File: src/rtl/shift_reg_seq_pkg.sv
// Shared definitions for the parallel-to-serial burst sequencer.
package shift_reg_seq_pkg;

    // Sequencer control state: waiting for a burst, or emitting one.
    typedef enum logic {
        StIdle,
        StShift
    } shift_seq_state_e;

endpackage

File: src/rtl/shift_reg.sv
// Multi-stage shift register with optional per-stage parallel load.
// Stage 0 takes serial_i; the last stage drives serial_o.
module shift_reg #(
    parameter int unsigned NUM_STAGES           = 4,
    parameter int unsigned DATA_WIDTH           = 8,
    parameter bit          PARALLEL_LOAD_ENABLE = 1'b1
) (
    input  logic                             clk_i,
    input  logic                             arst_ni,
    input  logic [DATA_WIDTH-1:0]            serial_i,
    input  logic [NUM_STAGES-1:0]            load_en_i,
    input  logic [NUM_STAGES*DATA_WIDTH-1:0] parallel_loads_i,
    output logic [NUM_STAGES*DATA_WIDTH-1:0] parallel_outs_o,
    output logic [DATA_WIDTH-1:0]            serial_o
);

    logic [NUM_STAGES*DATA_WIDTH-1:0] stages_d, stages_q;

    // Each stage either loads its parallel word or takes the previous stage.
    always_comb begin
        stages_d = stages_q;
        for (int i = 0; i < int'(NUM_STAGES); i++) begin
            if (i == 0) begin
                stages_d[0 +: DATA_WIDTH] = serial_i;
            end else begin
                stages_d[i*DATA_WIDTH +: DATA_WIDTH] = stages_q[(i-1)*DATA_WIDTH +: DATA_WIDTH];
            end
            if (PARALLEL_LOAD_ENABLE && load_en_i[i]) begin
                stages_d[i*DATA_WIDTH +: DATA_WIDTH] = parallel_loads_i[i*DATA_WIDTH +: DATA_WIDTH];
            end
        end
    end

    // Stage storage, cleared asynchronously.
    always_ff @(posedge clk_i or negedge arst_ni) begin
        if (!arst_ni) begin
            stages_q <= '0;
        end else begin
            stages_q <= stages_d;
        end
    end

    assign parallel_outs_o = stages_q;
    assign serial_o        = stages_q[(NUM_STAGES-1)*DATA_WIDTH +: DATA_WIDTH];

endmodule

File: src/rtl/shift_reg_seq.sv
// Burst sequencer: loads up to NUM_STAGES words into a shift_reg and emits
// the first par_len_i of them one per serial handshake. Load enables are
// generated here so the free-running register can stall (recirculate).
module shift_reg_seq
    import shift_reg_seq_pkg::*;
#(
    parameter int unsigned NUM_STAGES = 4,
    parameter int unsigned DATA_WIDTH = 8
) (
    input  logic                               clk_i,
    input  logic                               arst_ni,
    input  logic [NUM_STAGES*DATA_WIDTH-1:0]   par_data_i,
    input  logic [$clog2(NUM_STAGES+1)-1:0]    par_len_i,
    input  logic                               par_valid_i,
    output logic                               par_ready_o,
    output logic [DATA_WIDTH-1:0]              ser_data_o,
    output logic                               ser_valid_o,
    output logic                               ser_last_o,
    input  logic                               ser_ready_i,
    output logic                               busy_o
);

    localparam int unsigned CntW = $clog2(NUM_STAGES + 1);
    localparam type data_t = logic [DATA_WIDTH-1:0];
    localparam logic [CntW-1:0] MaxLen = CntW'(NUM_STAGES);
    localparam logic [CntW-1:0] OneCnt = CntW'(1);

    shift_seq_state_e state_d, state_q;
    logic [CntW-1:0]  cnt_d, cnt_q;

    logic [CntW-1:0]                  len_eff;
    logic                             accept;
    logic                             load_burst;
    logic                             advance;
    logic [NUM_STAGES-1:0]            load_en;
    logic [NUM_STAGES*DATA_WIDTH-1:0] parallel_loads;
    logic [NUM_STAGES*DATA_WIDTH-1:0] parallel_outs;
    data_t                            serial_out;

    // Handshake decode; par_ready_o is forced low while reset is held.
    always_comb begin
        len_eff     = (par_len_i > MaxLen) ? MaxLen : par_len_i;
        par_ready_o = arst_ni && ((state_q == StIdle) ||
                                  ((state_q == StShift) && (cnt_q == OneCnt) && ser_ready_i));
        accept      = par_valid_i && par_ready_o;
        load_burst  = accept && (len_eff != '0);
        advance     = (state_q == StShift) && ser_ready_i;
    end

    // Load enables: new burst wins, else shift on accept, else recirculate to hold.
    always_comb begin
        load_en        = '1;
        parallel_loads = parallel_outs;
        if (load_burst) begin
            // Word 0 goes to the last stage so it is emitted first.
            for (int k = 0; k < int'(NUM_STAGES); k++) begin
                parallel_loads[(int'(NUM_STAGES)-1-k)*DATA_WIDTH +: DATA_WIDTH] =
                    par_data_i[k*DATA_WIDTH +: DATA_WIDTH];
            end
        end else if (advance) begin
            load_en = '0;
        end
    end

    // Next state and word counter; a load overrides the end-of-burst return to idle.
    always_comb begin
        state_d = state_q;
        cnt_d   = cnt_q;
        if (advance) begin
            cnt_d = cnt_q - OneCnt;
            if (cnt_q == OneCnt) begin
                state_d = StIdle;
            end
        end
        if (load_burst) begin
            state_d = StShift;
            cnt_d   = len_eff;
        end
    end

    // Control state registers.
    always_ff @(posedge clk_i or negedge arst_ni) begin
        if (!arst_ni) begin
            state_q <= StIdle;
            cnt_q   <= '0;
        end else begin
            state_q <= state_d;
            cnt_q   <= cnt_d;
        end
    end

    shift_reg #(
        .NUM_STAGES           (NUM_STAGES),
        .DATA_WIDTH           (DATA_WIDTH),
        .PARALLEL_LOAD_ENABLE (1'b1)
    ) u_shift_reg (
        .clk_i            (clk_i),
        .arst_ni          (arst_ni),
        .serial_i         ('0),
        .load_en_i        (load_en),
        .parallel_loads_i (parallel_loads),
        .parallel_outs_o  (parallel_outs),
        .serial_o         (serial_out)
    );

    // Outputs are pure functions of the registers.
    always_comb begin
        ser_data_o  = serial_out;
        ser_valid_o = (state_q == StShift);
        ser_last_o  = (state_q == StShift) && (cnt_q == OneCnt);
        busy_o      = (state_q == StShift);
    end

endmodule

File: config.mk
export PLATFORM = asap7
export DESIGN_NAME = shift_reg_seq
export DESIGN_NICKNAME = d
export VERILOG_FILES = /design/src/rtl/shift_reg_seq_pkg.sv /design/src/rtl/shift_reg.sv /design/src/rtl/shift_reg_seq.sv
export SDC_FILE = /design/constraint.sdc
export NUM_CORES = 1
export LEC_CHECK = 0
export BUFFER_PORTS_ARGS = -buffer_cell BUFx2_ASAP7_75t_R
export CELL_PAD_IN_SITES_DETAIL_PLACEMENT = 1
export CELL_PAD_IN_SITES_GLOBAL_PLACEMENT = 2
export CORE_ASPECT_RATIO = 0.9
export CORE_MARGIN = 1
export CORE_UTILIZATION = 25
export CORNER = TC
export CTS_CLUSTER_DIAMETER = 50
export DETAILED_ROUTE_END_ITERATION = 10
export PLACE_DENSITY = 0.63
export SYNTH_ARGS = -nofsm -noshare
export SYNTH_HDL_FRONTEND = slang
export SYNTH_SLANG_ARGS = --single-unit
File: constraint.sdc
# times in ps, capacitances in fF
create_clock -name clk_i -period 531 [get_ports clk_i]
set_clock_uncertainty 15 [all_clocks]
set_input_delay 106.2 -clock clk_i [delete_from_list [all_inputs] [get_ports clk_i]]
set_output_delay 106.2 -clock clk_i [all_outputs]
set_load 0.5 [all_outputs]
File: asap7_excerpts/config.mk
# Excerpt of asap7/config.mk
# A value set with ?= is a default, which the design's own settings replace.
export DONT_USE_CELLS          = *x1p*_ASAP7* *xp*_ASAP7*
export DONT_USE_CELLS          += SDF* ICG*
export PLACE_DENSITY ?= 0.60
export MIN_ROUTING_LAYER       ?= M2
export MIN_CLK_ROUTING_LAYER   ?= M4
export MAX_ROUTING_LAYER       ?= M7
File: asap7_excerpts/tech.lef
# Excerpt of asap7/lef/asap7_tech_1x_201209.lef
LAYER M1
  TYPE ROUTING ;
  DIRECTION VERTICAL ;
  PITCH 0.036 ;
  WIDTH 0.018 ;
END M1
LAYER M2
  TYPE ROUTING ;
  DIRECTION HORIZONTAL ;
  WIDTH 0.018 ;
  PITCH 0.045 0.036 ;
END M2
LAYER M3
  TYPE ROUTING ;
  DIRECTION VERTICAL ;
  PITCH 0.036 ;
  WIDTH 0.018 ;
END M3
LAYER M4
  TYPE ROUTING ;
  DIRECTION HORIZONTAL ;
  PITCH 0.048 ;
  WIDTH 0.024 ;
END M4
LAYER M5
  TYPE ROUTING ;
  DIRECTION VERTICAL ;
  PITCH 0.048 ;
  WIDTH 0.024 ;
END M5
LAYER M6
  TYPE ROUTING ;
  DIRECTION HORIZONTAL ;
  PITCH 0.064 ;
  WIDTH 0.032 ;
END M6
LAYER M7
  TYPE ROUTING ;
  DIRECTION VERTICAL ;
  PITCH 0.064 ;
  WIDTH 0.032 ;
  TYPE ROUTING ;
  DIRECTION VERTICAL ;
END M7
# Excerpt of asap7/lef/asap7sc7p5t_28_R_1x_220121a.lef
SITE asap7sc7p5t
  CLASS CORE ;
  SIZE 0.054 BY 0.270 ;
END asap7sc7p5t
File: asap7_excerpts/setRC.tcl
# Excerpt of asap7/setRC.tcl
# Resistance in kohm and capacitance in fF, per um of wire. Final timing uses extracted values instead.
set_layer_rc -layer M2 -resistance 4.62311E-02 -capacitance 1.84542E-01
set_layer_rc -layer M3 -resistance 3.63251E-02 -capacitance 1.53955E-01
set_layer_rc -layer M4 -resistance 2.03083E-02 -capacitance 1.89434E-01
set_layer_rc -layer M5 -resistance 1.93005E-02 -capacitance 1.71593E-01
set_layer_rc -layer M6 -resistance 1.18619E-02 -capacitance 1.76146E-01
set_layer_rc -layer M7 -resistance 1.25311E-02 -capacitance 1.47030E-01
set_wire_rc -signal -resistance 3.23151E-02 -capacitance 1.73323E-01
set_wire_rc -clock -resistance 5.13971E-02 -capacitance 1.44549E-01
File: asap7_excerpts/cells.lib
/* An excerpt, not the whole library; the values are those that the flow read. It holds, for a
   selection of cell families, the type with the most total area after synthesis of run 1. It also
   covers part of the worst setup path after layout of run 1. Some of that path's arcs have their
   delay table, in full. Units and nominal conditions, the same in each file, are given once.
   Everything else is left out. */
/* asap7/lib/NLDM/asap7sc7p5t_AO_RVT_TT_nldm_211120.lib.gz */
library (asap7sc7p5t_AO_RVT_TT_nldm_211120) {
  delay_model : table_lookup;
  capacitive_load_unit (1,ff);
  leakage_power_unit : "1pW";
  time_unit : "1ps";
  voltage_unit : "1V";
  input_threshold_pct_fall : 50;
  input_threshold_pct_rise : 50;
  nom_temperature : 25;
  nom_voltage : 0.7;
  output_threshold_pct_fall : 50;
  output_threshold_pct_rise : 50;
  slew_lower_threshold_pct_fall : 10;
  slew_lower_threshold_pct_rise : 10;
  slew_upper_threshold_pct_fall : 90;
  slew_upper_threshold_pct_rise : 90;
  operating_conditions (PVT_0P7V_25C) {
    process : 1;
    temperature : 25;
    voltage : 0.7;
  }
  lu_table_template (delay_template_7x7_x1) {
    variable_1 : input_net_transition;
    variable_2 : total_output_net_capacitance;
  }
  cell (AO31x2_ASAP7_75t_R) {
    area : 0.23328;
    pin (Y) {
      direction : output;
      function : "(A1 * A2 * A3) + (B)";
      timing () {
        related_pin : "A1";
        timing_sense : positive_unate;
        timing_type : combinational;
        cell_rise (delay_template_7x7_x1) {
          index_1 ("5, 10, 20, 40, 80, 160, 320");
          index_2 ("1.44, 2.88, 5.76, 11.52, 23.04, 46.08, 92.16");
          values ( \
            "20.5756, 24.2469, 30.6079, 42.4053, 65.3844, 111.077, 202.299", \
            "21.9224, 25.5862, 31.947, 43.7495, 66.7395, 112.431, 203.657", \
            "24.92, 28.5798, 34.9319, 46.732, 69.7254, 115.422, 206.651", \
            "29.8125, 33.5195, 39.983, 51.8386, 74.8576, 120.555, 211.779", \
            "36.4378, 40.1523, 46.6002, 58.573, 81.8348, 127.594, 218.838", \
            "45.6105, 49.4489, 55.8929, 67.775, 90.9724, 137.164, 228.475", \
            "58.1582, 62.3082, 69.0249, 80.9041, 104.092, 149.867, 241.468" \
          );
        }
      }
    }
    pin (A1) {
      direction : input;
      capacitance : 1.10756;
      rise_capacitance : 1.09548;
      fall_capacitance : 1.10756;
    }
    pin (A2) {
      direction : input;
      capacitance : 1.03094;
      rise_capacitance : 1.03094;
      fall_capacitance : 1.02899;
    }
    pin (A3) {
      direction : input;
      capacitance : 1.02065;
      rise_capacitance : 1.02065;
      fall_capacitance : 1.01781;
    }
    pin (B) {
      direction : input;
      capacitance : 0.911775;
      rise_capacitance : 0.911775;
      fall_capacitance : 0.910546;
    }
  }
  cell (AOI21x1_ASAP7_75t_R) {
    area : 0.11664;
    leakage_power () {
      value : 126.959;
    }
    pin (Y) {
      direction : output;
      function : "(!A1 * !B) + (!A2 * !B)";
    }
    pin (A1) {
      direction : input;
      capacitance : 1.11252;
      rise_capacitance : 1.09883;
      fall_capacitance : 1.11252;
    }
    pin (A2) {
      direction : input;
      capacitance : 0.963289;
      rise_capacitance : 0.963289;
      fall_capacitance : 0.962465;
    }
    pin (B) {
      direction : input;
      capacitance : 1.13437;
      rise_capacitance : 1.13437;
      fall_capacitance : 1.1324;
    }
  }
}
/* asap7/lib/NLDM/asap7sc7p5t_INVBUF_RVT_TT_nldm_220122.lib.gz */
library (asap7sc7p5t_INVBUF_RVT_TT_nldm_211120) {
  lu_table_template (delay_template_7x7_x1) {
    variable_1 : input_net_transition;
    variable_2 : total_output_net_capacitance;
  }
  cell (INVx1_ASAP7_75t_R) {
    area : 0.04374;
    pin (Y) {
      direction : output;
      function : "!A";
      timing () {
        related_pin : "A";
        timing_sense : negative_unate;
        timing_type : combinational;
        cell_rise (delay_template_7x7_x1) {
          index_1 ("5, 10, 20, 40, 80, 160, 320");
          index_2 ("0.72, 1.44, 2.88, 5.76, 11.52, 23.04, 46.08");
          values ( \
            "6.90715, 9.84125, 15.5755, 26.9756, 49.6911, 95.0852, 185.841", \
            "8.69936, 11.6159, 17.3129, 28.738, 51.4415, 96.774, 187.526", \
            "11.5932, 15.2686, 21.1646, 32.4575, 55.0418, 100.506, 191.151", \
            "15.6899, 20.6986, 28.2361, 39.9619, 62.513, 107.798, 198.791", \
            "21.0838, 28.1233, 38.7407, 54.3196, 77.9532, 123.03, 213.516", \
            "28.5652, 38.3047, 53.061, 74.7708, 106.1, 154.007, 243.749", \
            "38.8422, 52.0426, 72.259, 102.852, 146.785, 210.057, 305.864" \
          );
        }
      }
    }
    pin (A) {
      direction : input;
      capacitance : 0.619928;
      rise_capacitance : 0.619928;
      fall_capacitance : 0.619647;
    }
  }
}
/* asap7/lib/NLDM/asap7sc7p5t_SEQ_RVT_TT_nldm_220123.lib */
library (asap7sc7p5t_SEQ_RVT_TT_nldm_220123) {
  cell (DFFASRHQNx1_ASAP7_75t_R) {
    area : 0.37908;
    leakage_power () {
      value : 288.555;
    }
    pin (QN) {
      direction : output;
      function : "IQN";
    }
    pin (CLK) {
      direction : input;
      capacitance : 0.462899;
      rise_capacitance : 0.462899;
      fall_capacitance : 0.461096;
    }
    pin (D) {
      direction : input;
      capacitance : 0.561679;
      rise_capacitance : 0.561679;
      fall_capacitance : 0.558755;
    }
    pin (RESETN) {
      direction : input;
      capacitance : 0.73979;
      rise_capacitance : 0.73979;
      fall_capacitance : 0.737324;
    }
    pin (SETN) {
      direction : input;
      capacitance : 1.07945;
      rise_capacitance : 1.07724;
      fall_capacitance : 1.07945;
    }
    ff (IQN,IQNN) {
      clear : "!SETN";
      clocked_on : "CLK";
      next_state : "!D";
      preset : "!RESETN";
    }
  }
}
/* asap7/lib/NLDM/asap7sc7p5t_SIMPLE_RVT_TT_nldm_211120.lib.gz */
library (asap7sc7p5t_SIMPLE_RVT_TT_nldm_211120) {
  cell (AND3x1_ASAP7_75t_R) {
    area : 0.08748;
    leakage_power () {
      value : 100.76;
    }
    pin (Y) {
      direction : output;
      function : "(A * B * C)";
    }
    pin (A) {
      direction : input;
      capacitance : 0.589755;
      rise_capacitance : 0.589102;
      fall_capacitance : 0.589755;
    }
    pin (B) {
      direction : input;
      capacitance : 0.553015;
      rise_capacitance : 0.553015;
      fall_capacitance : 0.541101;
    }
    pin (C) {
      direction : input;
      capacitance : 0.55229;
      rise_capacitance : 0.55229;
      fall_capacitance : 0.539277;
    }
  }
}
; ---- Cells and area after synthesis of run 1, for the excerpt's cell types
[synth_cells_by_type]
columns = lib_cell, count, total_area_um2
row1 = DFFASRHQNx1, 36, 13.647
row2 = AND3x1, 50, 4.374
row3 = AOI21x1, 24, 2.799
row4 = INVx1, 19, 0.831
row5 = AO31x2, 1, 0.233
row6 = types not in the excerpt (16), 79, 8.136
row7 = total, 209, 30.020

; ---- Cell delays on the worst setup path of the routed design of run 1
; Loads are pin plus wire capacitance. Wire resistance can move a delay away from a plain table lookup.
[layout_path_start]
path_kind = reg-to-output
launch_clock_arrival_ps = 54.3
[layout_arcs]
columns = lib_cell, pins, edges, input_wire_delay_ps, input_slew_ps, load_cap_fF, cell_delay_ps, t_out_ps
row1 = DFFASRHQNx1, CLK -> QN, rise -> fall, 0.0, 20.8, 3.69, 76.0, 130.3
row2 = INVx1, A -> Y, fall -> rise, 0.7, 45.0, 1.79, 23.5, 154.5
row3 = AO31x2, A1 -> Y, rise -> rise, 0.1, 27.5, 24.95, 73.5, 228.1
row4 = AND2x2, B -> Y, rise -> rise, 3.8, 121.5, 0.93, 39.2, 271.0
row5 = BUFx2, A -> Y, rise -> rise, 0.1, 13.0, 0.67, 18.1, 289.2
[layout_capture]
arrival_ps = 289.3
t_required_ps = 409.8
slack_ps = 120.5

==> results of run 1 <==
## worst max-delay path: stages, from the launching register on
cell	delay (ps)
DFFASRHQNx1	76
INVx1	24
AO31x2	73
AND2x2	39
BUFx2	18
## cells in the final DEF (no fill, tap or decap), drive strengths merged
master and instances:
AND3 51, AO31 1, OAI22 8, TIEHI 36
NAND2 3, OR3 1, AND2 3, AO21 28
INV 19, DFFASRHQN 36, AOI21 24, BUF 60
XNOR2 3, AND4 4
## per-layer routing
metal  share of wire  up-vias
M2              0.47     1134
M3              0.43       88
M5             0.028        2
M6                 0        0
M4             0.073       25
M1                 -      808
M7                 0        -
## worst paths after layout
| kind | startpoint | endpoint | slack [ps] | depth (start not counted) |
|---|---|---|---|---|
| setup / recovery | cnt_q[0]$_DFFE_PN0P_ | par_ready_o | 121 | 4 |
| hold reg to reg | u_shift_reg.parallel_outs_o[1]$_DFFE_PN0P_ | u_shift_reg.parallel_outs_o[1]$_DFFE_PN0P_ | 41 | 1 |
| min in group asynchronous | arst_ni | u_shift_reg.parallel_outs_o[31]$_DFFE_PN0P_ | 67 | 2 |
| setup reg to reg | busy_o$_DFFE_PN0P_ | u_shift_reg.parallel_outs_o[8]$_DFFE_PN0P_ | 180 | 5 |
| max in group asynchronous | arst_ni | u_shift_reg.parallel_outs_o[5]$_DFFE_PN0P_ | 403 | 2 |
| hold / removal | u_shift_reg.parallel_outs_o[1]$_DFFE_PN0P_ | u_shift_reg.parallel_outs_o[1]$_DFFE_PN0P_ | 41 | 1 |
## Yosys cell counts, drive strengths merged
cell       count  area, sq um
XNOR2          3        0.481
AND4           4        0.437
AO21          28         2.74
OAI22          8         1.17
INV           19        0.831
AND2           3        0.262
BUF           27         2.49
AOI21         24         2.80
OR3            1       0.0875
AND3          51         4.48
DFFASRHQN     36         13.6
TIEHI          1       0.0437
NAND2          3        0.321
AO31           1        0.233
## kinds of logic (layout without fill, tap and decap cells)
family,count (synthesis),count (layout),share of synthesized area
DFF,36,36,0.455
AOI/OAI and AO/OA,61,61,0.231
other,1,36,0.00146
xor gates and xnor gates,3,3,0.0160
buffers and inverters,46,79,0.111
and+or+nand+nor,62,62,0.186
## layout make-up
class | instances | area (sq um) | share of cell area
Clock buffer | 7 | 0.860 | 0.0239
Inverter | 19 | 0.831 | 0.0231
Multi-Input combinational cell | 126 | 13.0 | 0.361
Sequential cell | 36 | 13.6 | 0.379
Tap cell | 76 | 2.22 | 0.0615
Tie cell | 36 | 1.57 | 0.0437
Timing Repair Buffer | 53 | 3.91 | 0.108
## power groups by stage
| stage | clock (mW) | combinational (mW) | sequential [mW] |
|---|---|---|---|
| 3_5_place_dp | 0 | 0.177 | 0.167 |
| 3_3_place_gp | 0 | 0.176 | 0.166 |
| 5_1_grt | 0.0591 | 0.186 | 0.167 |
| 4_1_cts | 0.0569 | 0.178 | 0.164 |
| 6_report | 0.0555 | 0.175 | 0.163 |
| 2_1_floorplan | 0 | 0.166 | 0.161 |
## flip-flops by register name, indices dropped and copies added (netlist names)
| name | flops |
|---|---|
| u_shift_reg.parallel_outs_o | 32 |
| cnt_q | 3 |
| busy_o | 1 |
## through the flow
stage,utilization,std cells
global route,0.305,353
CTS,0.305,353
floorplan,-,244
global placement,0.298,346
finish,0.305,353
detailed placement,0.298,346
==> run summary, run 1 <==
run status: finished clean
clk sink count: 36
Final Worst Setup Slack: 121 ps
final worst path period share: 0.773
Cell Pwr Density: 10900 mW/mm^2
highest achievable clock rate: 2440 MHz
post-synthesis cell area: 30.0 sq um
type of the tightest min-delay check: flop to flop
M4 layer wire length in the routed design: 49 um
sequential cell area fraction in the yosys report: 0.455
sequential fraction of design power: 0.414
post-cts gate resize count: 0
Worst Max-Slew Pin Slew: 263 ps
Finish-stage setup viols: 0
TritonCTS buffer count: 5
maximum fanout along the worst path: 31
distinct cell type count of the synthesized netlist: 21
Leak: 22.2 nW
worst setup path class: flop to output port
Most Crowded Layer GR: M2
die extent in y: 12.4 um
number of hold violations in the final report: 0
relative slew slack: 0.177
M2 Usage GRT: 0.127
Worst VDD drop: 0.00152 V
Pre-antenna DRT Iters: 2
fill count: 673
initial standard-cell utilization of the core: 0.254
per-cell via count in the routed design: 5.83
Final Power: 0.394 mW
buffer levels on the longest clock path: 2
switching power: 0.142 mW
number of global-route vias before repair: 2048
arrival time of data at the critical path endpoint: 289 ps
average routed wire per standard cell: 1.91 um
clock edge transition at the registers on the reported setup and hold paths: 21 ps
global-route wire length before repair: 1050 um
length of routed wiring on M2: 316 um
DRT antenna net count: 0
portion of total power attributed to combinational logic: 0.445
setup repair after global routing missed its margin: false
DP Area: 35.2 sq um
gate count after technology mapping: 209
remaining global-route overflow: 0
Data required, critical path: 410 ps
number of port buffers: 50
Routed WL: 673 um
TritonCTS clock tree: done
I/O Pins: 51
number of DRC violations after detailed-routing iteration 0: 26
M4 track demand over resource in global routing: 0.0199
pin count of the biggest net entering global routing: 38
M3 GRT Util: 0.0898
Max Slew Vio Count: 0
hpwl dp: 450 um
final critical path time including I/O delays and setup: 410 ps
Die X: 13.6 um
CP Launch Type: flop
number of nets at the end of the flow: 316
die area: 168 sq um
via total after detailed routing: 2057
Yosys warning total: 1
number of register bits inferred by synthesis: 36
relative contribution of the clock network to total power: 0.141
level count of the clock H-tree: 2
core area: 118 sq um
drt drc: 0
critical path capture point type: output port
std cell rows: 38
Final Wtd Congestion: 0.505
root buffer cell: BUFx4
buffers inserted during post-CTS setup optimization: 0
clock latency of the later-clocked register in the worst-skew pair: 55 ps
total negative slack: 0 ps
worst-case setup slack after placement: 138 ps
share of total power consumed by net switching: 0.359
# hold bufs at CTS: 0
routed wire length on M3: 288 um
Mapped Avg Cell Area: 0.144 sq um
internal portion of total power: 0.252 mW
P&R area growth vs syn: 20.1%
worst-case hold slack: 41.4 ps
share of final-layout standard cells stronger than drive strength 1: 0.329
max cap viols: 0
total routing usage reported by global routing: 0.0504
antenna diode count: 0
post-route cell area: 36.0 sq um
Power figures use the tool's default switching activity.
==> run 2: changes to the inputs <==
clock period = 410 ps   (was 531 ps; I/O delays follow)
==> run summary, run 2 (synthesis results as in run 1) <==
worst hold start: par_data_i[30]
clk sink count: 36
worst-case hold slack: 27.7 ps
run status: finished clean
M4 layer wire length in the routed design: 51 um
clock latency of the later-clocked register in the worst-skew pair: 55 ps
buffer and inverter count on the worst path: 2
launch point of the worst reg-to-reg path: cnt_q[2]$_DFFE_PN0P_
pin count of the biggest net entering global routing: 37
buffer levels on the longest clock path: 2
Leak: 22.7 nW
final worst path period share: 0.854
cell count after placement: 350
post-cts gate resize count: 0
delay of the slowest cell on the worst path: 75 ps
length of routed wiring on M2: 312 um
level count of the clock H-tree: 2
P&R area growth vs syn: 21.3%
relative slew slack: 0.498
Largest delay share family, worst path: flip-flops
Pre-antenna DRT Iters: 3
worst hold path cell count: 3
number of port buffers: 50
maximum fanout along the worst path: 14
core area: 118 sq um
CP Launch Type: flop
Routed WL: 688 um
initial standard-cell utilization of the core: 0.254
Worst Reg2Reg Path Length in Cells: 4
drt drc: 0
number of nets at the end of the flow: 320
Critical Path, Cell by Cell: INVx1 > AO31x2 > AND2x2 > BUFx2
most common cell after layout, fill and taps aside: BUFx2
critical path capture point type: output port
die area: 168 sq um
root buffer cell: BUFx4
average routed wire per standard cell: 1.92 um
logic depth of the worst setup path including buffers: 4
Cell Pwr Density: 14100 mW/mm^2
via total after detailed routing: 2070
hpwl dp: 487 um
antenna diode count: 0
clock edge transition at the registers on the reported setup and hold paths: 21 ps
arrival time of data at the critical path endpoint: 253 ps
setup repair after global routing missed its margin: false
share of final-layout standard cells stronger than drive strength 1: 0.340
number of hold violations in the final report: 0
Finish-stage setup viols: 0
Worst Max-Slew Pin Slew: 160 ps
Critical path origin: cnt_q[0]$_DFFE_PN0P_
remaining global-route overflow: 0
die extent in y: 12.4 um
fin cells: 358
DRT antenna net count: 0
TritonCTS clock tree: done
routed wire length on M3: 307 um
max cap viols: 0
Die X: 13.6 um
per-cell via count in the routed design: 5.78
Final Power: 0.513 mW
worst setup path class: flop to output port
Max Slew Vio Count: 0
# hold bufs at CTS: 0
global-route wire length before repair: 1080 um
Worst VDD drop: 0.00212 V
number of global-route vias before repair: 2115
total negative slack: 0 ps
final critical path time including I/O delays and setup: 350 ps
type of the tightest min-delay check: input port to flop
Final Wtd Congestion: 0.503
TritonCTS buffer count: 5
leading cell types in the layout, fill and taps excluded: BUFx2 (52), AND3x1 (50), DFFASRHQNx1 (36), TIEHIx1 (36), AOI21x1 (24)
Max stage delay cell, worst path: DFFASRHQNx1
worst-case setup slack after placement: 74.3 ps
flip-flop count of the largest register after layout: 32
Final Worst Setup Slack: 59.8 ps
Data required, critical path: 313 ps
buffers inserted during post-CTS setup optimization: 0
number of DRC violations after detailed-routing iteration 0: 43
total routing usage reported by global routing: 0.0521
I/O Pins: 51
highest achievable clock rate: 2860 MHz
std cell rows: 38
[run 2: changes by cell type in the layout (fill, tap and decap cells not counted), sizes merged]
cell  change
BUF       +5
[run 2: final timing paths]
check,to,slack (ps)
worst max register to register,u_shift_reg.parallel_outs_o[8]$_DFFE_PN0P_,112
min in group asynchronous,cnt_q[2]$_DFFE_PN0P_,51
worst min-delay path,u_shift_reg.parallel_outs_o[6]$_DFFE_PN0P_,28
worst min register to register,u_shift_reg.parallel_outs_o[1]$_DFFE_PN0P_,41
worst max-delay path,par_ready_o,60
max in group asynchronous,u_shift_reg.parallel_outs_o[25]$_DFFE_PN0P_,304
[run 2: area by class of cell]
cell class	count	area [sq um]
timing repair buffer	57	4.32
multi-input combinational	126	13.0
inverter	19	0.831
tie	36	1.57
sequential	36	13.6
fill	667	81.6
clock buffer	8	0.831
tap	76	2.22
[run 2: stage by stage]
step,cell area (sq um),util
after floorplan,31.6,-
after global placement,35.6,0.302
after detailed placement,35.6,0.302
after CTS,36.4,0.309
after global routing,36.4,0.309
final,36.4,0.309
[run 2: power breakdown]
part	switching, mW	internal (mW)	leakage, nW	total (mW)
combinational	0.111	0.122	15.4	0.234
clock	0.0336	0.0349	0.972	0.0686
sequential	0.0397	0.171	6.24	0.211
total	0.185	0.328	22.7	0.513
[run 2: worst min-delay path, delay by kind of cell]
kind | cells | cell delay [ps]
AOI/OAI and AO/OA | 1 | 8
buffers and inverters | 2 | 23
[run 2: layer usage]
layer	vias up	GRT usage	share of wire
M1	817	-	-
M2	1141	0.126	0.45
M3	89	0.0976	0.45
M4	23	0.0204	0.074
M5	0	0.0122	0.023
M6	0	0	0
M7	-	0	0
==> run 3: changes to the inputs <==
RECOVER_POWER = 50   (was default)
==> run summary, run 3 (synthesis results as in run 1) <==
Worst Max-Slew Pin Slew: 160 ps
Pre-antenna DRT Iters: 3
M3 GRT Util: 0.0976
I/O Pins: 51
clock edge transition at the registers on the reported setup and hold paths: 21 ps
Most Crowded Layer GR: M2
hpwl dp: 487 um
drt drc: 0
post-cts gate resize count: 0
leading cell types in the layout, fill and taps excluded: BUFx2 (53), AND3x1 (50), DFFASRHQNx1 (36), TIEHIx1 (36), AOI21x1 (24)
Worst Reg2Reg Path Length in Cells: 4
final critical path time including I/O delays and setup: 350 ps
share of final-layout standard cells stronger than drive strength 1: 0.340
level count of the clock H-tree: 2
number of DRC violations after detailed-routing iteration 0: 43
worst hold path cell count: 3
Die X: 13.6 um
global-route wire length before repair: 1080 um
initial standard-cell utilization of the core: 0.254
max cap viols: 0
most common cell after layout, fill and taps aside: BUFx2
Final Power: 0.513 mW
setup repair after global routing missed its margin: false
TritonCTS buffer count: 5
buffer levels on the longest clock path: 2
core area: 118 sq um
critical path capture point type: output port
Worst VDD drop: 0.00212 V
number of port buffers: 50
type of the tightest min-delay check: input port to flop
average routed wire per standard cell: 1.92 um
highest achievable clock rate: 2860 MHz
clk sink count: 36
# hold bufs at CTS: 0
Data required, critical path: 313 ps
Leak: 22.6 nW
number of hold violations in the final report: 0
fill count: 668
delay of the slowest cell on the worst path: 75 ps
Routed WL: 688 um
DRT antenna net count: 0
Largest delay share family, worst path: flip-flops
M4 track demand over resource in global routing: 0.0204
remaining global-route overflow: 0
Max stage delay cell, worst path: DFFASRHQNx1
CP Launch Type: flop
number of global-route vias before repair: 2115
number of nets at the end of the flow: 320
total routing usage reported by global routing: 0.0521
via total after detailed routing: 2070
arrival time of data at the critical path endpoint: 253 ps
maximum fanout along the worst path: 14
buffers inserted during post-CTS setup optimization: 0
M2 Usage GRT: 0.126
worst setup path class: flop to output port
Critical Path, Cell by Cell: INVx1 > AO31x2 > AND2x2 > BUFx2
Cell Pwr Density: 14100 mW/mm^2
antenna diode count: 0
flip-flop count of the largest register after layout: 32
Max Slew Vio Count: 0
run status: finished clean
die extent in y: 12.4 um
die area: 168 sq um
TritonCTS clock tree: done
logic depth of the worst setup path including buffers: 4
P&R area growth vs syn: 21.3%
clock latency of the later-clocked register in the worst-skew pair: 55 ps
total negative slack: 0 ps
Final Wtd Congestion: 0.503
per-cell via count in the routed design: 5.78
pin count of the biggest net entering global routing: 37
relative slew slack: 0.498
buffer and inverter count on the worst path: 2
final worst path period share: 0.854
std cell rows: 38
root buffer cell: BUFx4
Finish-stage setup viols: 0
[run 3: cell count changes in the layout (fill, tap and decap cells not counted)]
cell,before,now
BUFx3,6,5
BUFx2,52,53
[run 3: stage by stage]
| step | hold slack [ps] | util | cells | instance area, sq um | setup WS (ps) |
|---|---|---|---|---|---|
| 4_1_cts | 26.7 | 0.309 | 358 | 36.4 | 58.9 |
| 6_report | 27.7 | 0.309 | 358 | 36.4 | 59.8 |
| 5_1_grt | 26.2 | 0.309 | 358 | 36.4 | 49.0 |
| 2_1_floorplan | 39.6 | - | 244 | 31.6 | 128 |
| 3_3_place_gp | 41.9 | 0.302 | 350 | 35.6 | 76.0 |
| 3_5_place_dp | 41.7 | 0.302 | 350 | 35.6 | 74.3 |
[run 3: report_power, final]
group	switching, mW	internal, mW
clock	0.0336	0.0349
sequential	0.0397	0.171
combinational	0.111	0.122
total	0.185	0.328
[run 3: area by class of cell]
type,instances,area (sq um),share of cell area
tap,76,2.22,0.0609
timing repair buffer,57,4.30,0.118
sequential,36,13.6,0.375
multi-input combinational,126,13.0,0.357
clock buffer,8,0.831,0.0228
tie,36,1.57,0.0433
inverter,19,0.831,0.0228
[run 3: path summary, 6_finish.rpt]
kind | from | end | slack, ps
setup / recovery | cnt_q[0]$_DFFE_PN0P_ | par_ready_o | 60
max in group asynchronous | arst_ni | u_shift_reg.parallel_outs_o[25]$_DFFE_PN0P_ | 285
setup reg to reg | cnt_q[2]$_DFFE_PN0P_ | u_shift_reg.parallel_outs_o[8]$_DFFE_PN0P_ | 112
hold reg to reg | u_shift_reg.parallel_outs_o[1]$_DFFE_PN0P_ | u_shift_reg.parallel_outs_o[1]$_DFFE_PN0P_ | 41
min in group asynchronous | arst_ni | cnt_q[2]$_DFFE_PN0P_ | 65
hold / removal | par_data_i[30] | u_shift_reg.parallel_outs_o[6]$_DFFE_PN0P_ | 28
[run 3: layer usage]
metal / wire length [um] / part of all wire
M2: 312 / 0.45
M3: 307 / 0.45
M4: 51 / 0.074
M5: 16 / 0.023
M6: 0 / 0
M7: 0 / 0
[run 3: worst min-delay path: cells and delay by family]
kind,cells,cell delay [ps]
AO/OA/AOI/OAI,1,8
buffers and inverters,2,23
